### config.mk
export PLATFORM = asap7
export DESIGN_NAME = max_pooling_2x2
export DESIGN_NICKNAME = d
export VERILOG_FILES = /design/src/rtl/seg_pkg.sv /design/src/rtl/max_unit.sv /design/src/rtl/max_pooling_2x2.sv
export SDC_FILE = /design/constraint.sdc
export NUM_CORES = 1
export LEC_CHECK = 0
export BUFFER_PORTS_ARGS = -buffer_cell BUFx2_ASAP7_75t_R
export CORE_MARGIN = 1
export CORE_UTILIZATION = 59
export CORNER = TC
export DETAILED_ROUTE_END_ITERATION = 10
export GPL_TIMING_DRIVEN = 0
export PLACE_DENSITY = 0.89
export SLEW_MARGIN = 25
export SYNTH_ARGS = -nofsm -noshare
export SYNTH_HDL_FRONTEND = slang
export SYNTH_SLANG_ARGS = --single-unit
### constraint.sdc
# times in ps, capacitances in fF
create_clock -name clock -period 640 [get_ports clock]
set_input_delay 192 -clock clock [delete_from_list [all_inputs] [get_ports clock]]
set_output_delay 192 -clock clock [all_outputs]
set_load 1 [all_outputs]
### src/rtl/seg_pkg.sv
// rtl/seg_pkg.sv - shared helpers for the segmentation CNN pipeline stages
package seg_pkg;

   // Winner positions inside a 2x2 window, {row,col}
   localparam logic [1:0] UL = 2'b00;
   localparam logic [1:0] UR = 2'b01;
   localparam logic [1:0] LL = 2'b10;
   localparam logic [1:0] LR = 2'b11;

   function automatic int log2(input int value);
      int r;
      r = 0;
      while ((1 << r) < value) r++;
      return r;
   endfunction

   // Units are packed big-endian: unit 0 occupies the MSBs
   function automatic int unit_lsb(input int unit, input int bitw, input int units);
      return (units - 1 - unit) * bitw;
   endfunction

endpackage

### src/rtl/max_unit.sv
// rtl/max_unit.sv - one-unit signed 2-input max; MAX_POOL_INDEX_EN exposes the winner select
module max_unit #(
   parameter int BITW = 8
) (
   input  logic [BITW-1:0] i_a,
   input  logic [BITW-1:0] i_b,
   output logic [BITW-1:0] o_max
`ifdef MAX_POOL_INDEX_EN
   , output logic          o_sel_b
`endif
);

   logic w_sel_b;

   // Strict compare: on a tie the earlier operand (i_a) wins
   assign w_sel_b = $signed(i_b) > $signed(i_a);
   assign o_max   = w_sel_b ? i_b : i_a;

`ifdef MAX_POOL_INDEX_EN
   assign o_sel_b = w_sel_b;
`endif

endmodule

### src/rtl/max_pooling_2x2.sv
// rtl/max_pooling_2x2.sv - streaming 2x2/stride-2 max pooling; MAX_POOL_INDEX_EN adds out_index
module max_pooling_2x2
   import seg_pkg::*;
#(
   parameter int  WIDTH      = 4,
   parameter int  HEIGHT     = 4,
   parameter int  W_WIDTH    = 4,
   parameter int  W_HEIGHT   = 4,
   parameter int  FIXED_BITW = 8,
   parameter int  UNITS      = 1,
   localparam int H_BITW     = log2(W_WIDTH),
   localparam int V_BITW     = log2(W_HEIGHT),
   localparam int PIX_W      = FIXED_BITW * UNITS
) (
   input  logic              clock,
   input  logic              rst,
   input  logic              in_enable,
   input  logic [PIX_W-1:0]  in_pixels,
   input  logic [V_BITW-1:0] in_vcnt,
   input  logic [H_BITW-1:0] in_hcnt,
   output logic              out_enable,
   output logic [PIX_W-1:0]  out_pixels,
   output logic [V_BITW-1:0] out_vcnt,
   output logic [H_BITW-1:0] out_hcnt
`ifdef MAX_POOL_INDEX_EN
   , output logic [2*UNITS-1:0] out_index
`endif
);

   localparam int DEPTH  = (WIDTH + 1) / 2;
   localparam int A_BITW = (log2(DEPTH) < 1) ? 1 : log2(DEPTH);
`ifdef MAX_POOL_INDEX_EN
   localparam int MEM_W  = PIX_W + UNITS;
`else
   localparam int MEM_W  = PIX_W;
`endif

   logic [MEM_W-1:0]  r_mem [DEPTH];
   logic [DEPTH-1:0]  r_valid;
   logic [MEM_W-1:0]  r_rd_data;
   logic              r_rd_valid;
   logic [PIX_W-1:0]  r_left;
   logic              r_out_en;
   logic [PIX_W-1:0]  r_out_pix;
   logic [V_BITW-1:0] r_out_v;
   logic [H_BITW-1:0] r_out_h;

   logic [A_BITW-1:0] w_addr;
   logic              w_col_ok, w_row_ok, w_wr_en, w_rd_en, w_pool;
   logic [PIX_W-1:0]  w_pair_max, w_out_max, w_upper_pix;
   logic [MEM_W-1:0]  w_wr_data;

   // Trailing odd column/row has no partner and is dropped
   assign w_col_ok = (32'(in_hcnt) >> 1) < 32'(WIDTH / 2);
   assign w_row_ok = (32'(in_vcnt) >> 1) < 32'(HEIGHT / 2);
   assign w_addr   = A_BITW'(in_hcnt >> 1);

   assign w_wr_en = in_enable & ~in_vcnt[0] &  in_hcnt[0] & w_col_ok & w_row_ok;
   assign w_rd_en = in_enable &  in_vcnt[0] & ~in_hcnt[0] & w_col_ok & w_row_ok;
   assign w_pool  = in_enable &  in_vcnt[0] &  in_hcnt[0] & w_col_ok & w_row_ok;

   assign w_upper_pix = r_rd_data[MEM_W-1 -: PIX_W];

`ifdef MAX_POOL_INDEX_EN
   logic [UNITS-1:0]   w_pair_col, w_upper_col, w_out_row;
   logic [2*UNITS-1:0] w_out_idx, r_out_idx;
   assign w_wr_data   = {w_pair_max, w_pair_col};
   assign w_upper_col = r_rd_data[UNITS-1:0];
   assign out_index   = r_out_idx;
`else
   assign w_wr_data   = w_pair_max;
`endif

   for (genvar u = 0; u < UNITS; u++) begin : g_unit
      localparam int LSB = unit_lsb(u, FIXED_BITW, UNITS);

      max_unit #(.BITW(FIXED_BITW)) u_pair (
         .i_a   (r_left[LSB +: FIXED_BITW]),
         .i_b   (in_pixels[LSB +: FIXED_BITW]),
         .o_max (w_pair_max[LSB +: FIXED_BITW])
`ifdef MAX_POOL_INDEX_EN
         , .o_sel_b (w_pair_col[u])
`endif
      );

      max_unit #(.BITW(FIXED_BITW)) u_vert (
         .i_a   (w_upper_pix[LSB +: FIXED_BITW]),
         .i_b   (w_pair_max[LSB +: FIXED_BITW]),
         .o_max (w_out_max[LSB +: FIXED_BITW])
`ifdef MAX_POOL_INDEX_EN
         , .o_sel_b (w_out_row[u])
`endif
      );

`ifdef MAX_POOL_INDEX_EN
      assign w_out_idx[2*(UNITS-1-u) +: 2] =
         {w_out_row[u], w_out_row[u] ? w_pair_col[u] : w_upper_col[u]};
`endif
   end

   // Line buffer storage without reset so it maps onto block RAM
   always_ff @(posedge clock) begin
      if (w_wr_en) r_mem[w_addr] <= w_wr_data;
      if (w_rd_en) r_rd_data <= r_mem[w_addr];
   end

   always_ff @(posedge clock) begin
      if (rst) begin
         r_left     <= '0;
         r_valid    <= '0;
         r_rd_valid <= 1'b0;
         r_out_en   <= 1'b0;
         r_out_pix  <= '0;
         r_out_v    <= '0;
         r_out_h    <= '0;
`ifdef MAX_POOL_INDEX_EN
         r_out_idx  <= '0;
`endif
      end else begin
         r_out_en <= 1'b0;
         if (in_enable && !in_hcnt[0]) r_left <= in_pixels;
         if (w_wr_en) r_valid[w_addr] <= 1'b1;
         if (w_rd_en) r_rd_valid <= r_valid[w_addr];
         if (w_pool) begin
            // Consume the upper half so it can never pool twice
            r_valid[w_addr] <= 1'b0;
            r_rd_valid      <= 1'b0;
            if (r_rd_valid) begin
               r_out_en  <= 1'b1;
               r_out_pix <= w_out_max;
               r_out_v   <= in_vcnt >> 1;
               r_out_h   <= in_hcnt >> 1;
`ifdef MAX_POOL_INDEX_EN
               r_out_idx <= w_out_idx;
`endif
            end
         end
      end
   end

   assign out_enable = r_out_en;
   assign out_pixels = r_out_pix;
   assign out_vcnt   = r_out_v;
   assign out_hcnt   = r_out_h;

endmodule

; Word-level counts from Yosys, hierarchy flattened
; Memories as Yosys holds them, arrays and structs flattened. A register that Yosys moved wholly into a read port is not among the register bits.
; Index checks and enable logic that the tools add are counted.
[totals]
ff_bits = 22
ramBits = 16
in_bits = 15
elab_cells = 49
memories = 1
[op_classes]
magnitude_cmp = 6
mux = 12
n_bitwise = 17
n_reduce_logical = 6
[memory_table]
columns = memory, depth, width, rd, rd_clocked_by_memory_dff, write_ports, line
row1 = r_mem, 2, 8, 1, 1, 1, max_pooling_2x2.sv:38  ; logic [MEM_W-1:0] r_mem [DEPTH];
[ops]
columns = operator, n
row1 = $gt A8 B8 Y1, 2
row2 = $mux W8, 2
row3 = $and A1 B1 Y1, 11
row4 = $lt A1 B2 Y1 const B, 3
row5 = $mux W1, 6
row6 = $mux W2, 3
row7 = $reduce_or A2 Y1, 2
row8 = $not A1 Y1, 3
row9 = $and A2 B2 Y2, 1
row10 = $logic_and A1 B1 Y1, 2
row11 = $not A2 Y2, 1
row12 = $or A2 B2 Y2, 1
row13 = $reduce_and A2 Y1, 1
row14 = $demux W1 S1, 1
row15 = $ge A1 B1 Y1 const B, 1
row16 = $logic_not A1 Y1, 1

; Depth between registers and ports, before layout
; Gate-level depths: netlist of the first run.
[logic_depth]
ltp_word = 9
depth_mapped = 13
mapped_depth_nobuf = 11

; Cells and area by module
; From an unflattened synthesis of the first run, not the netlist that was laid out.
[hier_totals]
hier_cells = 350
hier_area_um2 = 41.874
[modules_own_cells]
columns = mod, instances, cells_per_inst, area_per_inst_um2, seq_area_each_um2
row1 = max_pooling_2x2, 1, 230, 30.064, 13.414
row2 = max_unit, 2, 60, 5.905, 0.000

; Worst setup path before layout of the first run
; OpenSTA, ideal clock, no wires.
[synth_path]
kind = input-to-reg
from = input port in_pixels[5]
to = register r_out_pix[0] (netlist: out_pixels[0])
t_arrival_ps = 582.2
path_slack_ps = 51.1
stages = 13
path_buffers = 2
path_cell_list = XOR2x2 > AND3x1 > INVx1 > AO221x1 > BUFx6f > OR4x1 > OA211x2 > OA211x2 > OA211x2 > OA222x2 > BUFx6f > OR3x1 > OA211x2
[synth_via]
elab_chain_cells = 4
[synth_rtl]
columns = element, line
row1 = from (decl), max_pooling_2x2.sv:18  ; input logic [PIX_W-1:0] in_pixels,
row2 = $gt A8 B8 Y1, max_unit.sv:16  ; assign w_sel_b = $signed(i_b) > $signed(i_a);
row3 = $mux W8 *, max_unit.sv:17  ; assign o_max = w_sel_b ? i_b : i_a;
row4 = $gt A8 B8 Y1, max_unit.sv:16
row5 = $mux W8 *, max_unit.sv:17
row6 = to (signal assigned), max_pooling_2x2.sv:130  ; r_out_pix <= w_out_max;
row7 = to (decl), max_pooling_2x2.sv:44  ; logic [PIX_W-1:0] r_out_pix;
; Every way passes the cells marked *; elsewhere a longest branch is shown, timed or not.
; A chain may end at the register's enable or synchronous reset.

; Worst setup path after layout of the first run
[layout_path]
from = input port in_pixels[7]
to = register r_out_pix[3] (netlist: out_pixels[3])
; Same word-level chain as after synthesis.

==> summary.md, run 1 <==
The flow ran to the end, and the final reports show no timing, DRC or antenna violations. For the share of the core filled with cells, the log shows 0.674. The H-tree was split into 2 levels.

In this run the critical register-to-register path is captured at out_pixels[5]. After clock tree synthesis, the setup repair step added 0 buffers. Share of flip-flops with an asynchronous set or reset: 0. Along the worst path, the maximum fanout reaches 9. In the synthesized netlist, the number of instances is 312. The M3 track utilization from global routing came out at 0.170. Sequential power share: 0.504. The area growth from synthesis to layout is 10.7%. Setup repair after global routing left no endpoint under its margin.

The clock slew at the register clock pins of the worst setup and hold paths came out at 39 ps. The switching share of power is 0.315, and the flop-to-flop setup slack is 137 ps. Startpoint kind of the worst setup timing path: a primary input. The M4 track demand over resource in global routing was 0.0229. The final-report max-slew violation count is 0. The startpoint of the lowest-slack register-to-register path was r_left[4]. The relative max-transition margin came out at 0.704. Internal cell power: 0.153 mW. The actual transition at the worst max-transition pin came out at 94.7 ps. The tools report the kind of end point of the critical path as a flop. The tools report the worst path required time as 698 ps.

Global-route M2 utilization: 0.211. The worst setup skew after layout is 6.15 ps, and the global-route wire length before repair is 1140 um. In the final timing run, aggregate negative setup slack is 0 ps. The logs give 0 for the number of diodes added for antenna fixing and 5 for the TritonCTS buffer count. Derived from the worst setup path, the maximum achievable clock frequency is 1750 MHz. The tools report the clock tree buffer depth as 2. Tracing the worst setup path back leads to its startpoint at in_pixels[7].

The largest net degree at the start of global routing was 14. Dividing the detail-routed wire length by the instance count gives 1.72 um. After the last flow step, the layout net total stands at 359. The combinational share of power is 0.322. The netlist uses 31 different library cells. The boundary pin count was 28. CTS placed an instance of BUFx2_ASAP7_75t_R at the clock tree root.

For the starting utilization of the core area, the log shows 0.609. The most used flip-flop cell after synthesis is DFFHQNx1_ASAP7_75t_R. The tools report the clock share of power as 0.175. The floorplan step defined a core boundary enclosing 62.2 sq um. Final total power: 0.224 mW. For the switching power total, the log shows 0.0705 mW. The die covers 100 sq um.

The synthesized netlist occupies a cell area of 37.9 sq um. Along the worst hold path, the cell count comes to 2. The run gives 629 ps as the critical path data arrival time. The share of cells above drive strength 1 was 0.388; the number of sinks on the clock net was 46. The setup violation total in the final timing report is 0.

The leakage power figure came out at 35.7 nW. The worst hold path belongs to the class flop to flop. Number of global-route vias before repair: 2554. The number of hold buffers added after CTS was 0. In this run the most used layer during global routing was M2. The remaining design rule violation count was 0; the post-synthesis register bit count was 46. The worst-case IR drop observed on VDD is 1.44 mV. The routability congestion estimate was 0.578. The part of the cycle the worst path needs came out at 0.892.

From left edge to right edge, the die measures 10.0 um. For the final-report hold violation count, the log shows 0. The sequential element share of the synthesized area was 0.354; the post-detailed-route count of antenna-violating nets was 0. Row generation in the floorplan step produced 29 rows. The total overflow left after global routing is 0.

The post-detailed-route via-to-cell ratio came out at 6.98. TritonCTS built the clock tree. The worst register-to-register path has a depth of 12. In this run the power density over the cells is 5340 nW/um^2.

The number of warnings printed during yosys synthesis is 1. The destination of the critical timing path was out_pixels[3]. The total routed wirelength was 693 um. The count of buffers added on input and output ports is 24. The detailed-route via count came out at 2814. The tools report the HPWL after detailed placement as 533 um. The number of resized instances in the post-cts repair step was 0; the mean instance size in the synthesized netlist was 0.121 sq um. The clock period minus worst slack came out at 571 ps.

The first detailed-routing pass took 4 iterations. The floorplan step set the die height to 10.0 um. The latest clock arrival within the worst-skew pair came out at 57 ps. The detailed router finished its first iteration with 95 violations. The overall fraction of global-route tracks in use is 0.0877. Max-cap violations in this run came to 0. The critical path is of the primary input to flop type.
cells in the mapped netlist (3+ instances only):
cell / n / area share
INVx1_ASAP7_75t_R: 36 / 0.042
AND3x1_ASAP7_75t_R: 10 / 0.023
BUFx2_ASAP7_75t_R: 15 / 0.029
NOR2x1_ASAP7_75t_R: 9 / 0.021
MAJx2_ASAP7_75t_R: 3 / 0.010
OA211x2_ASAP7_75t_R: 21 / 0.065
NAND2x1_ASAP7_75t_R: 32 / 0.074
OR3x1_ASAP7_75t_R: 17 / 0.039
OR2x2_ASAP7_75t_R: 5 / 0.012
AOI21x1_ASAP7_75t_R: 9 / 0.028
OA21x2_ASAP7_75t_R: 26 / 0.070
AND2x2_ASAP7_75t_R: 20 / 0.046
AO21x1_ASAP7_75t_R: 37 / 0.086
XOR2x2_ASAP7_75t_R: 3 / 0.013
DFFHQNx1_ASAP7_75t_R: 46 / 0.35
through the flow:
stage | area [sq um] | worst slack, ps | std cells | hold WS [ps]
floorplan | 37.9 | 51.1 | 313 | 62.7
global placement | 41.3 | 11.9 | 395 | 64.1
detailed placement | 41.3 | 9.30 | 395 | 65.2
CTS | 41.9 | 70.7 | 403 | 63.6
global route | 41.9 | 62.8 | 403 | 65.2
finish | 41.9 | 68.9 | 403 | 63.3
cell type report:
cell class | instances | area (sq um)
multi-input cells | 212 | 21.4
plain buffers | 17 | 1.39
tie cells | 2 | 0.0875
clock inverters | 1 | 0.0729
fillers | 354 | 20.2
clock buffers | 7 | 0.510
well taps | 58 | 1.69
flip-flops and latches | 46 | 13.4
repair buffers | 24 | 1.75
inverters | 36 | 1.57
logic make-up (layout without fill, tap and decap cells):
logic type	after synthesis	count (layout)	synth area share
adders and majority gates	3	3	0.0104
AOI/OAI and AO/OA	105	105	0.298
and+or+nand+nor	97	97	0.227
xor gates and xnor gates	7	7	0.0304
DFF	46	46	0.354
buffers and inverters	53	85	0.0782
other	1	2	0.00116
state kept, by name, indices dropped and copies added, names as in the netlist:
register    cells
out_enable      1
out_hcnt        1
out_pixels      8
out_vcnt        1
r_left          8
r_mem          16
r_rd_data       8
r_rd_valid      1
r_valid         2
metal layers:
| layer | wire [um] | up-vias | part of all wire |
|---|---|---|---|
| M6 | 0 | 0 | 0 |
| M7 | 0 | - | 0 |
| M2 | 281 | 1507 | 0.41 |
| M1 | - | 1121 | - |
| M3 | 329 | 167 | 0.47 |
| M4 | 67 | 19 | 0.097 |
| M5 | 14 | 0 | 0.020 |
power by group through the flow:
stage	Combinational (mW)	Clock, mW	Sequential (mW)
finish	0.0719	0.0390	0.113
global route	0.0747	0.0418	0.113
CTS	0.0716	0.0394	0.113
detailed placement	0.0712	0	0.116
global placement	0.0702	0	0.116
floorplan	0.0628	0	0.115
cell usage in the layout (no fill, tap or decap), drive strengths merged:
cell    instances
AND4            1
OR4             2
OR3            17
AOI21           9
AOI211          1
MAJ             3
OR2             5
TIELO           2
XOR2            5
NOR2            9
OAI21           1
NAND2          32
OA21           26
XNOR2           2
INV            37
AND3           10
NOR3            1
AO32            1
DFFHQN         46
AO221           1
AO211           1
BUF            48
AO22            2
OA211          21
OA222           2
AND2           20
OA22            2
AOI221          1
AO21           37
worst max-delay path, cell delays in order:
cell and delay [ps]:
BUFx2_ASAP7_75t_R 20, XNOR2x2_ASAP7_75t_R 40, AO21x1_ASAP7_75t_R 28, AOI211x1_ASAP7_75t_R 21, AOI221x1_ASAP7_75t_R 47, AO22x1_ASAP7_75t_R 41, OA211x2_ASAP7_75t_R 37, OA211x2_ASAP7_75t_R 41
OA211x2_ASAP7_75t_R 38, OA222x2_ASAP7_75t_R 32, BUFx6f_ASAP7_75t_R 21, OR3x1_ASAP7_75t_R 30, OA211x2_ASAP7_75t_R 37
how the worst min path moves through the flow:
stage                            from           to  slack [ps]
final                     r_mem[0][7]  r_mem[0][7]          63
after global routing      r_mem[0][3]  r_mem[0][3]          65
after CTS                 r_mem[0][7]  r_mem[0][7]          64
after detailed placement  r_mem[0][7]  r_mem[0][7]          65
after global placement    r_mem[0][5]  r_mem[0][5]          64
after floorplan            r_valid[1]   r_valid[1]          63
(Power assumes the default switching activity.)
==> run 2: changes to the inputs <==
CTS_BUF_LIST = BUFx8_ASAP7_75t_R BUFx16f_ASAP7_75t_R   (was unset)
MAX_ROUTING_LAYER = M5   (was unset)
==> summary.md, run 2 (same netlist as run 1, synthesis figures left out) <==
The run finished with clean final reports. The instance area at placement was 41.3 sq um (unchanged); the number of instances on the worst hold path was 2 (unchanged). The DRC marker count from the first detailed-route iteration is 84 (-12%). The final total power was 0.242 mW (+8.1%).

The total number of placement rows is 29 (unchanged). The clock tree buffer depth was 2 (unchanged); the share of cells above drive strength 1 was 0.383 (-0.00580). The width of the die was 10.0 um (unchanged); the first-pass iteration count of the detailed router was 4 (unchanged).

The worst register-to-register path begins at r_left[4]. The run gives 0 (unchanged) as the number of max-cap violations. TritonCTS built the clock tree.

The total routed wirelength was 692 um (-0.14%). The run gives 684 ps (-14 ps) as the worst path required time. For hold timing, the worst endpoint is r_valid[1]. The actual transition at the worst max-transition pin was 94.4 ps (-0.329 ps). The setup TNS was 0 ps (unchanged). Routability congestion estimate: 0.579 (+0.21%).

In this run the worst hold path is classified as flop to flop. For the number of setup buffers added after CTS, the log shows 0 (unchanged). The commonest non-fill, non-tap cell in the layout is DFFHQNx1_ASAP7_75t_R.

The latest clock arrival within the worst-skew pair was 49 ps (-9 ps). Clock tree synthesis selected as its root buffer the cell BUFx8_ASAP7_75t_R. Post-placement worst setup slack: 9.24 ps (-0.0623 ps). For the number of global-route vias before repair, the log shows 2547 (-0.27%).

The end of the worst register-to-register path was out_pixels[5]. The worst setup skew after layout came out at 2.91 ps (-3.25 ps). Compared with the post-synthesis result, the final layout area differs by 11.9%. The relative max-transition margin is 0.705 (+0.00103). For the leakage power figure, the log shows 36.5 nW (+2.1%).

The run gives 5 (unchanged) as the TritonCTS buffer count. The boundary pin count came out at 28 (unchanged). Worst hold slack: 65.3 ps (+2.03 ps). The critical path in this run is classified as primary input to flop. The ratio of total power to cell area is 5700 nW/um^2 (+6.9%). In the layout the commonest cells are 46 x DFFHQNx1_ASAP7_75t_R, 39 x BUFx2_ASAP7_75t_R, 38 x INVx1_ASAP7_75t_R. The run gives 629 ps (about the same) as the critical path data arrival time. Post-detailed-route via-to-cell ratio: 6.88 (-1.5%). The run gives 0 (unchanged) as the number of resized instances in the post-cts repair step. Setup repair after global routing left no endpoint under its margin.

The run gives 2772 (-1.5%) as the detailed-route via count. Final-report max-slew violation count: 0 (unchanged). The setup violation total in the final timing report was 0 (unchanged).

The start point of the worst hold path is r_valid[1]. The die area was 100 sq um (unchanged); the upper clock frequency limit was 1710 MHz (-2.4%). The flop-to-flop setup slack was 137 ps (about the same); the global-route wire length before repair was 1140 um (+0.35%). Highest net fanout along the worst path: 9 (unchanged).

For the largest net degree at the start of global routing, the log shows 14 (unchanged). The finished layout cell area was 42.4 sq um (+1.1%); the final-report hold violation count was 0 (unchanged). The number of nets in the final layout is 359 (unchanged). The HPWL after detailed placement is 533 um (unchanged). The register with the most flip-flops is r_mem. The routed length per placed instance is 1.72 um (-0.14%), and the remaining design rule violation count is 0 (unchanged). The setup slack after layout was 54.9 ps (-14.0 ps).

The overall fraction of global-route tracks in use was 0.114 (+0.0263); the clock slew at the register clock pins of the worst setup and hold paths was 17 ps (-22 ps). The tools report the number of sinks on the clock net as 46 (unchanged). The part of the cycle the worst path needs is 0.914 (+0.0219). Number of cells traversed by the worst register-to-register path: 12 (unchanged). The worst setup path is captured at a flop. The run gives 0.609 (unchanged) as the starting utilization of the core area.

Final global-route overflow total: 0 (unchanged). The logs give 2 (unchanged) for the H-tree depth and 1.71 mV (+19%) for the maximum resistive drop on vdd. The number of flip-flops under the largest register name came out at 16 (unchanged). The number of buffers added on ports is 24 (unchanged), and the die height is 10.0 um (unchanged). The clock period minus worst slack was 585 ps (+14.0 ps).

The run gives 62.2 sq um (unchanged) as the placeable core region. The worst setup path is launched from a primary input. The logs give 0 (unchanged) for the post-detailed-route count of antenna-violating nets and 0 (unchanged) for the number of diodes added for antenna fixing. The hold buffer count at CTS was 0 (unchanged).
## run 2: cell types whose count changed in the layout (fill, tap and decap cells not counted), sizes merged
cell	before	now
BUF	48	46
INV	37	39
## run 2: how the worst max path moves through the flow
stage / start / end / slack (ps) / depth (start not counted)
6_report: in_pixels[3] / out_pixels[3] / 55 / 13
2_1_floorplan: in_pixels[5] / out_pixels[0] / 51 / 13
3_3_place_gp: in_pixels[3] / out_pixels[4] / 12 / 13
4_1_cts: in_pixels[3] / out_pixels[3] / 57 / 13
5_1_grt: in_pixels[7] / out_pixels[3] / 46 / 13
3_5_place_dp: in_pixels[3] / out_pixels[3] / 9 / 13
## run 2: report_power, final
| part | switching [mW] | internal (mW) | total [mW] |
|---|---|---|---|
| Sequential | 0.00910 | 0.105 | 0.114 |
| Clock | 0.0283 | 0.0279 | 0.0562 |
| Combinational | 0.0340 | 0.0378 | 0.0719 |
| Total | 0.0714 | 0.170 | 0.242 |
## run 2: critical path, stage by stage
cell and delay (ps):
BUFx2_ASAP7_75t_R 21, XOR2x1_ASAP7_75t_R 25, OA211x2_ASAP7_75t_R 42, AOI211x1_ASAP7_75t_R 21, AOI221x1_ASAP7_75t_R 47, AO22x1_ASAP7_75t_R 41
OA211x2_ASAP7_75t_R 37, OA211x2_ASAP7_75t_R 41, OA211x2_ASAP7_75t_R 39, OA222x2_ASAP7_75t_R 32, BUFx6f_ASAP7_75t_R 21, OR3x1_ASAP7_75t_R 30
OA211x2_ASAP7_75t_R 37
## run 2: stage by stage
stage           util  cells
3_3_place_gp   0.665    395
2_1_floorplan      -    313
5_1_grt        0.682    403
4_1_cts        0.682    403
3_5_place_dp   0.665    395
6_report       0.682    403
## run 2: cell type report
class	instances	area (sq um)
fillers	354	19.8
clock buffers	5	0.875
flip-flops and latches	46	13.4
well taps	58	1.69
plain buffers	17	1.39
multi-input cells	212	21.4
repair buffers	24	1.75
inverters	36	1.57
tie cells	2	0.0875
clock inverters	3	0.160
## run 2: per-layer routing
metal	vias to the layer above	GRT usage	share of wire	wire length, um
M7	-	-	0	0
M6	0	-	0	0
M5	0	0.0170	0.019	13
M4	16	0.0233	0.10	71
M3	154	0.172	0.48	331
M2	1481	0.213	0.40	276
M1	1121	-	-	-
==> run 3: changes to the inputs <==
CORE_UTILIZATION = 60   (was 59)
PLACE_DENSITY = 0.9   (was 0.89)
SYNTH_HIERARCHICAL = 1   (was unset)
SYNTH_MINIMUM_KEEP_SIZE = 0   (was unset)
TNS_END_PERCENT = 30   (was unset)
==> summary.md, run 3 <==
The run gives 0.365 (+0.068) as the combinational share of power. TritonCTS buffer count: 5 (unchanged). The number of instances on the worst hold path came out at 2 (unchanged). The logs give 0.121 (+0.00652) for the overall fraction of global-route tracks in use and 41.9 sq um (+11%) for the synthesized area. The flow ran to the end, and the final reports show no timing, DRC or antenna violations.

Traced cell by cell, the critical path runs through BUFx2, XNOR2x1, OA211x2, OR4x1, OAI21x1, NOR3x2, OAI21x1, XOR2x2, AO221x1, AO21x1, OA21x2, NOR3x2, OAI21x1, OR4x1, OA211x2. The tools report the routability congestion estimate as 0.606 (+4.7%). The run gives 46.8 sq um (+11%) as the finished layout cell area.

The clock share of power was 0.217 (-0.015). The flop-to-flop setup slack came out at 98 ps (-39 ps). The run gives 1590 MHz (-6.9%) as the upper clock frequency limit. The top cell types in the final layout, fill and taps aside, are 78 x INVx1_ASAP7_75t_R, 46 x DFFHQNx1_ASAP7_75t_R, 31 x BUFx2_ASAP7_75t_R. The part of the cycle the worst path needs is 0.982 (+0.0674). Layout overhead on the synthesized area: 11.9% (about the same). The share of flip-flops with an asynchronous set or reset is 0 (unchanged).

Cell accounting for the most synthesized area: DFFHQNx1_ASAP7_75t_R. The final-report max-slew violation count came out at 0 (unchanged). The ratio of total power to cell area came out at 5430 nW/um^2 (-4.7%).

The dominant register cell in the synthesized netlist is DFFHQNx1_ASAP7_75t_R. The number of flip-flops under the largest register name was 16 (unchanged). Post-detailed-route via-to-cell ratio: 6.95 (+1.1%).

The remaining design rule violation count was 0 (unchanged); the post-placement worst setup slack was -54.7 ps (-63.9 ps). The total routed wirelength was 816 um (+18%); the clock tree buffer depth was 2 (unchanged). For the worst setup skew after layout, the log shows 3.32 ps (+0.413 ps). Worst-path cell with the longest stage delay: OR4x1_ASAP7_75t_R.

The run gives 45.5 sq um (+10%) as the instance area at placement. For the detailed-route via count, the log shows 3108 (+12%). The run gives 30 (+3.4%) as the total number of placement rows. The worst setup path is captured at a flop. For the number of global-route vias before repair, the log shows 2954 (+16%). By area the synthesized netlist is led by DFFHQNx1_ASAP7_75t_R 32%, INVx1_ASAP7_75t_R 8.1%, OA21x2_ASAP7_75t_R 7.3%. The number of distinct library cells after synthesis is 34 (+9.7%).

The count of placed standard cells including taps came out at 436 (+10%). The register with the most flip-flops in the final layout is r_mem. The fraction of post-synthesis cell area in the top cell type by area is 0.320 (-0.0341). The actual transition at the worst max-transition pin is 73.5 ps (-20.9 ps).

The starting utilization of the core area is 0.622 (+0.0127), and the die height is 10.4 um (+3.4%). The DRC marker count from the first detailed-route iteration is 95 (+13%). The tools report the footprint of the multi-input gates as 23.2 sq um (+8.4%). The critical path data arrival time came out at 671 ps (+42 ps). The commonest non-fill, non-tap cell in the layout is INVx1_ASAP7_75t_R. The register cell area after layout was 13.4 sq um (unchanged).

The logs give 1.61 mV (-6.0%) for the maximum resistive drop on vdd and 0 (unchanged) for the setup violation total in the final timing report. The delay contributed by the slowest stage of the critical path was 44 ps (-3 ps). In this design, the critical path's most frequently occurring cell is OAI21x1_ASAP7_75t_R. The worst hold slack was 65.8 ps (+0.515 ps); the final global-route overflow total was 0 (unchanged).

The final standard cell count with taps included and fillers excluded was 447 (+11%). Clock period minus worst slack: 628 ps (+43.1 ps). The worst register-to-register path ends at out_pixels[5]. The tools report the number of sinks on the clock net as 46 (unchanged). Startpoint kind of the worst setup timing path: a primary input. The run gives 683 ps (about the same) as the worst path required time. The setup TNS is 0 ps (unchanged), and the switching share of power is 0.316 (+0.0208).

H-tree depth: 2 (unchanged). The highest net fanout along the worst path came out at 8 (-1). The fill cell instance count of the final layout is 358 (+1.1%), and the placeable core region is 67.4 sq um (+8.4%). The cell at the root of the clock tree is BUFx8_ASAP7_75t_R. For the HPWL after detailed placement, the log shows 611 um (+15%). The worst hold path belongs to the class flop to flop. For the setup slack after layout, the log shows 11.8 ps (-43.1 ps). The final total power was 0.255 mW (+5.3%). The synthesized netlist cell count is 350 (+12%), and the post-synthesis register bit count is 46 (unchanged). The run gives 0 (unchanged) as the number of diodes added for antenna fixing. The run gives 0 (unchanged) as the hold buffer count at CTS.

The internal cell power was 0.174 mW (+2.2%); the post-detailed-route count of antenna-violating nets was 0 (unchanged). The tools report the destination of the critical timing path as out_pixels[5]. The run gives 14 (unchanged) as the largest net degree at the start of global routing. The critical path starts at in_pixels[6]. The number of buffers added on ports came out at 25 (+4.2%).

The global-route wire length before repair is 1310 um (+15%). The share of cells above drive strength 1 was 0.398 (+0.0153). By startpoint and endpoint, the worst setup path is classified as primary input to flop. The run gives 34 (+33) as the number of warnings printed during yosys synthesis. The relative max-transition margin came out at 0.770 (+0.0653). The logs give 107 sq um (+7.0%) for the die area and 0 (unchanged) for the number of max-cap violations. The worst register-to-register path begins at r_left[5].

The clock slew at the register clock pins of the worst setup and hold paths is 17 ps (about the same), and the number of nets in the final layout is 402 (+12%). The tools report the share of the core filled with cells as 0.695 (+0.0138). The first-pass iteration count of the detailed router is 5 (+1).

The commonest cells after synthesis are 78 x INVx1_ASAP7_75t_R, 46 x DFFHQNx1_ASAP7_75t_R, 30 x OA21x2_ASAP7_75t_R. TritonCTS built the clock tree. The mean instance size in the synthesized netlist was 0.120 sq um (-1.4%). The sequential power share was 0.419 (-0.051); the routed length per placed instance was 1.83 um (+6.3%).

Switching power total: 0.0805 mW (+13%). The logs give 39.5 nW (+8.3%) for the leakage power figure and 0 (unchanged) for the final-report hold violation count. The tools report the latest clock arrival within the worst-skew pair as 49 ps (about the same). Number of cells traversed by the worst register-to-register path: 15 (+3). The sequential element share of the synthesized area is 0.320 (-0.0341), and the boundary pin count is 28 (unchanged).

The most common cell in the synthesized netlist is INVx1_ASAP7_75t_R. The width of the die came out at 10.4 um (+3.4%).
## run 3: changes by cell type in the layout (fill, tap and decap cells not counted), sizes merged, moves of 5 or more
cell   change
OA211      +5
NAND2     -15
BUF        +5
AOI21      -8
AO31       +8
XNOR2      +6
AO21      -23
NOR2       -7
OAI21     +18
INV       +44
AND2      -13
OR4       +24
## run 3: how the worst min path moves through the flow
stage,startpoint,endpoint,slack [ps]
floorplan,r_valid[0],r_valid[0],62
global placement,r_valid[0],r_valid[0],64
CTS,r_mem[0][3],r_mem[0][3],66
finish,r_mem[0][3],r_mem[0][3],66
detailed placement,r_valid[0],r_valid[0],65
global route,r_mem[0][3],r_mem[0][3],68
## run 3: timing repair
action | CTS | global route
setup buffers | 0 | 5
endpoints found under the setup margin | 7 | 7
hold endpoints to repair | 0 | 0
gates resized for setup | 0 | 0
pin swaps | 1 | 3
cloned | 0 | 0
## run 3: cell type report
| class | instances | area share |
|---|---|---|
| clock buffer | 5 | 0.0187 |
| clock inverter | 2 | 0.00249 |
| sequential | 46 | 0.286 |
| tie | 2 | 0.00187 |
| buffer | 16 | 0.0317 |
| multi-input combinational | 205 | 0.496 |
| inverter | 81 | 0.0772 |
| timing repair buffer | 30 | 0.0482 |
| tap | 60 | 0.0373 |
## run 3: logic make-up after synthesis
kind of cell	count (synthesis)	share of synthesized area
buffers and inverters	98	0.124
AOI/OAI and AO/OA	102	0.289
DFF	46	0.320
and+or+nand+nor	93	0.226
other	1	0.00104
xor gates and xnor gates	10	0.0397
## run 3: power groups by stage
stage	clock network, mW	logic, mW	registers (mW)
floorplan	0	0.0792	0.109
global placement	0	0.0887	0.109
detailed placement	0	0.0901	0.110
CTS	0.0555	0.0904	0.107
global route	0.0578	0.0967	0.107
finish	0.0552	0.0928	0.107
## run 3: routing by layer
layer / share of wire / global-route usage / wire (um) / up-vias
M1: - / - / - / 1252
M2: 0.37 / 0.209 / 299 / 1633
M3: 0.50 / 0.195 / 409 / 201
M4: 0.11 / 0.0231 / 89 / 22
M5: 0.021 / 0.0197 / 17 / 0
M6: 0 / - / 0 / 0
M7: 0 / - / 0 / -
## run 3: critical path, delay by kind of cell
family / cells / cell delay (ps)
AOI/OAI and AO/OA: 8 / 241
xor gates and xnor gates: 2 / 58
buffers and inverters: 1 / 25
and+or+nand+nor: 4 / 149
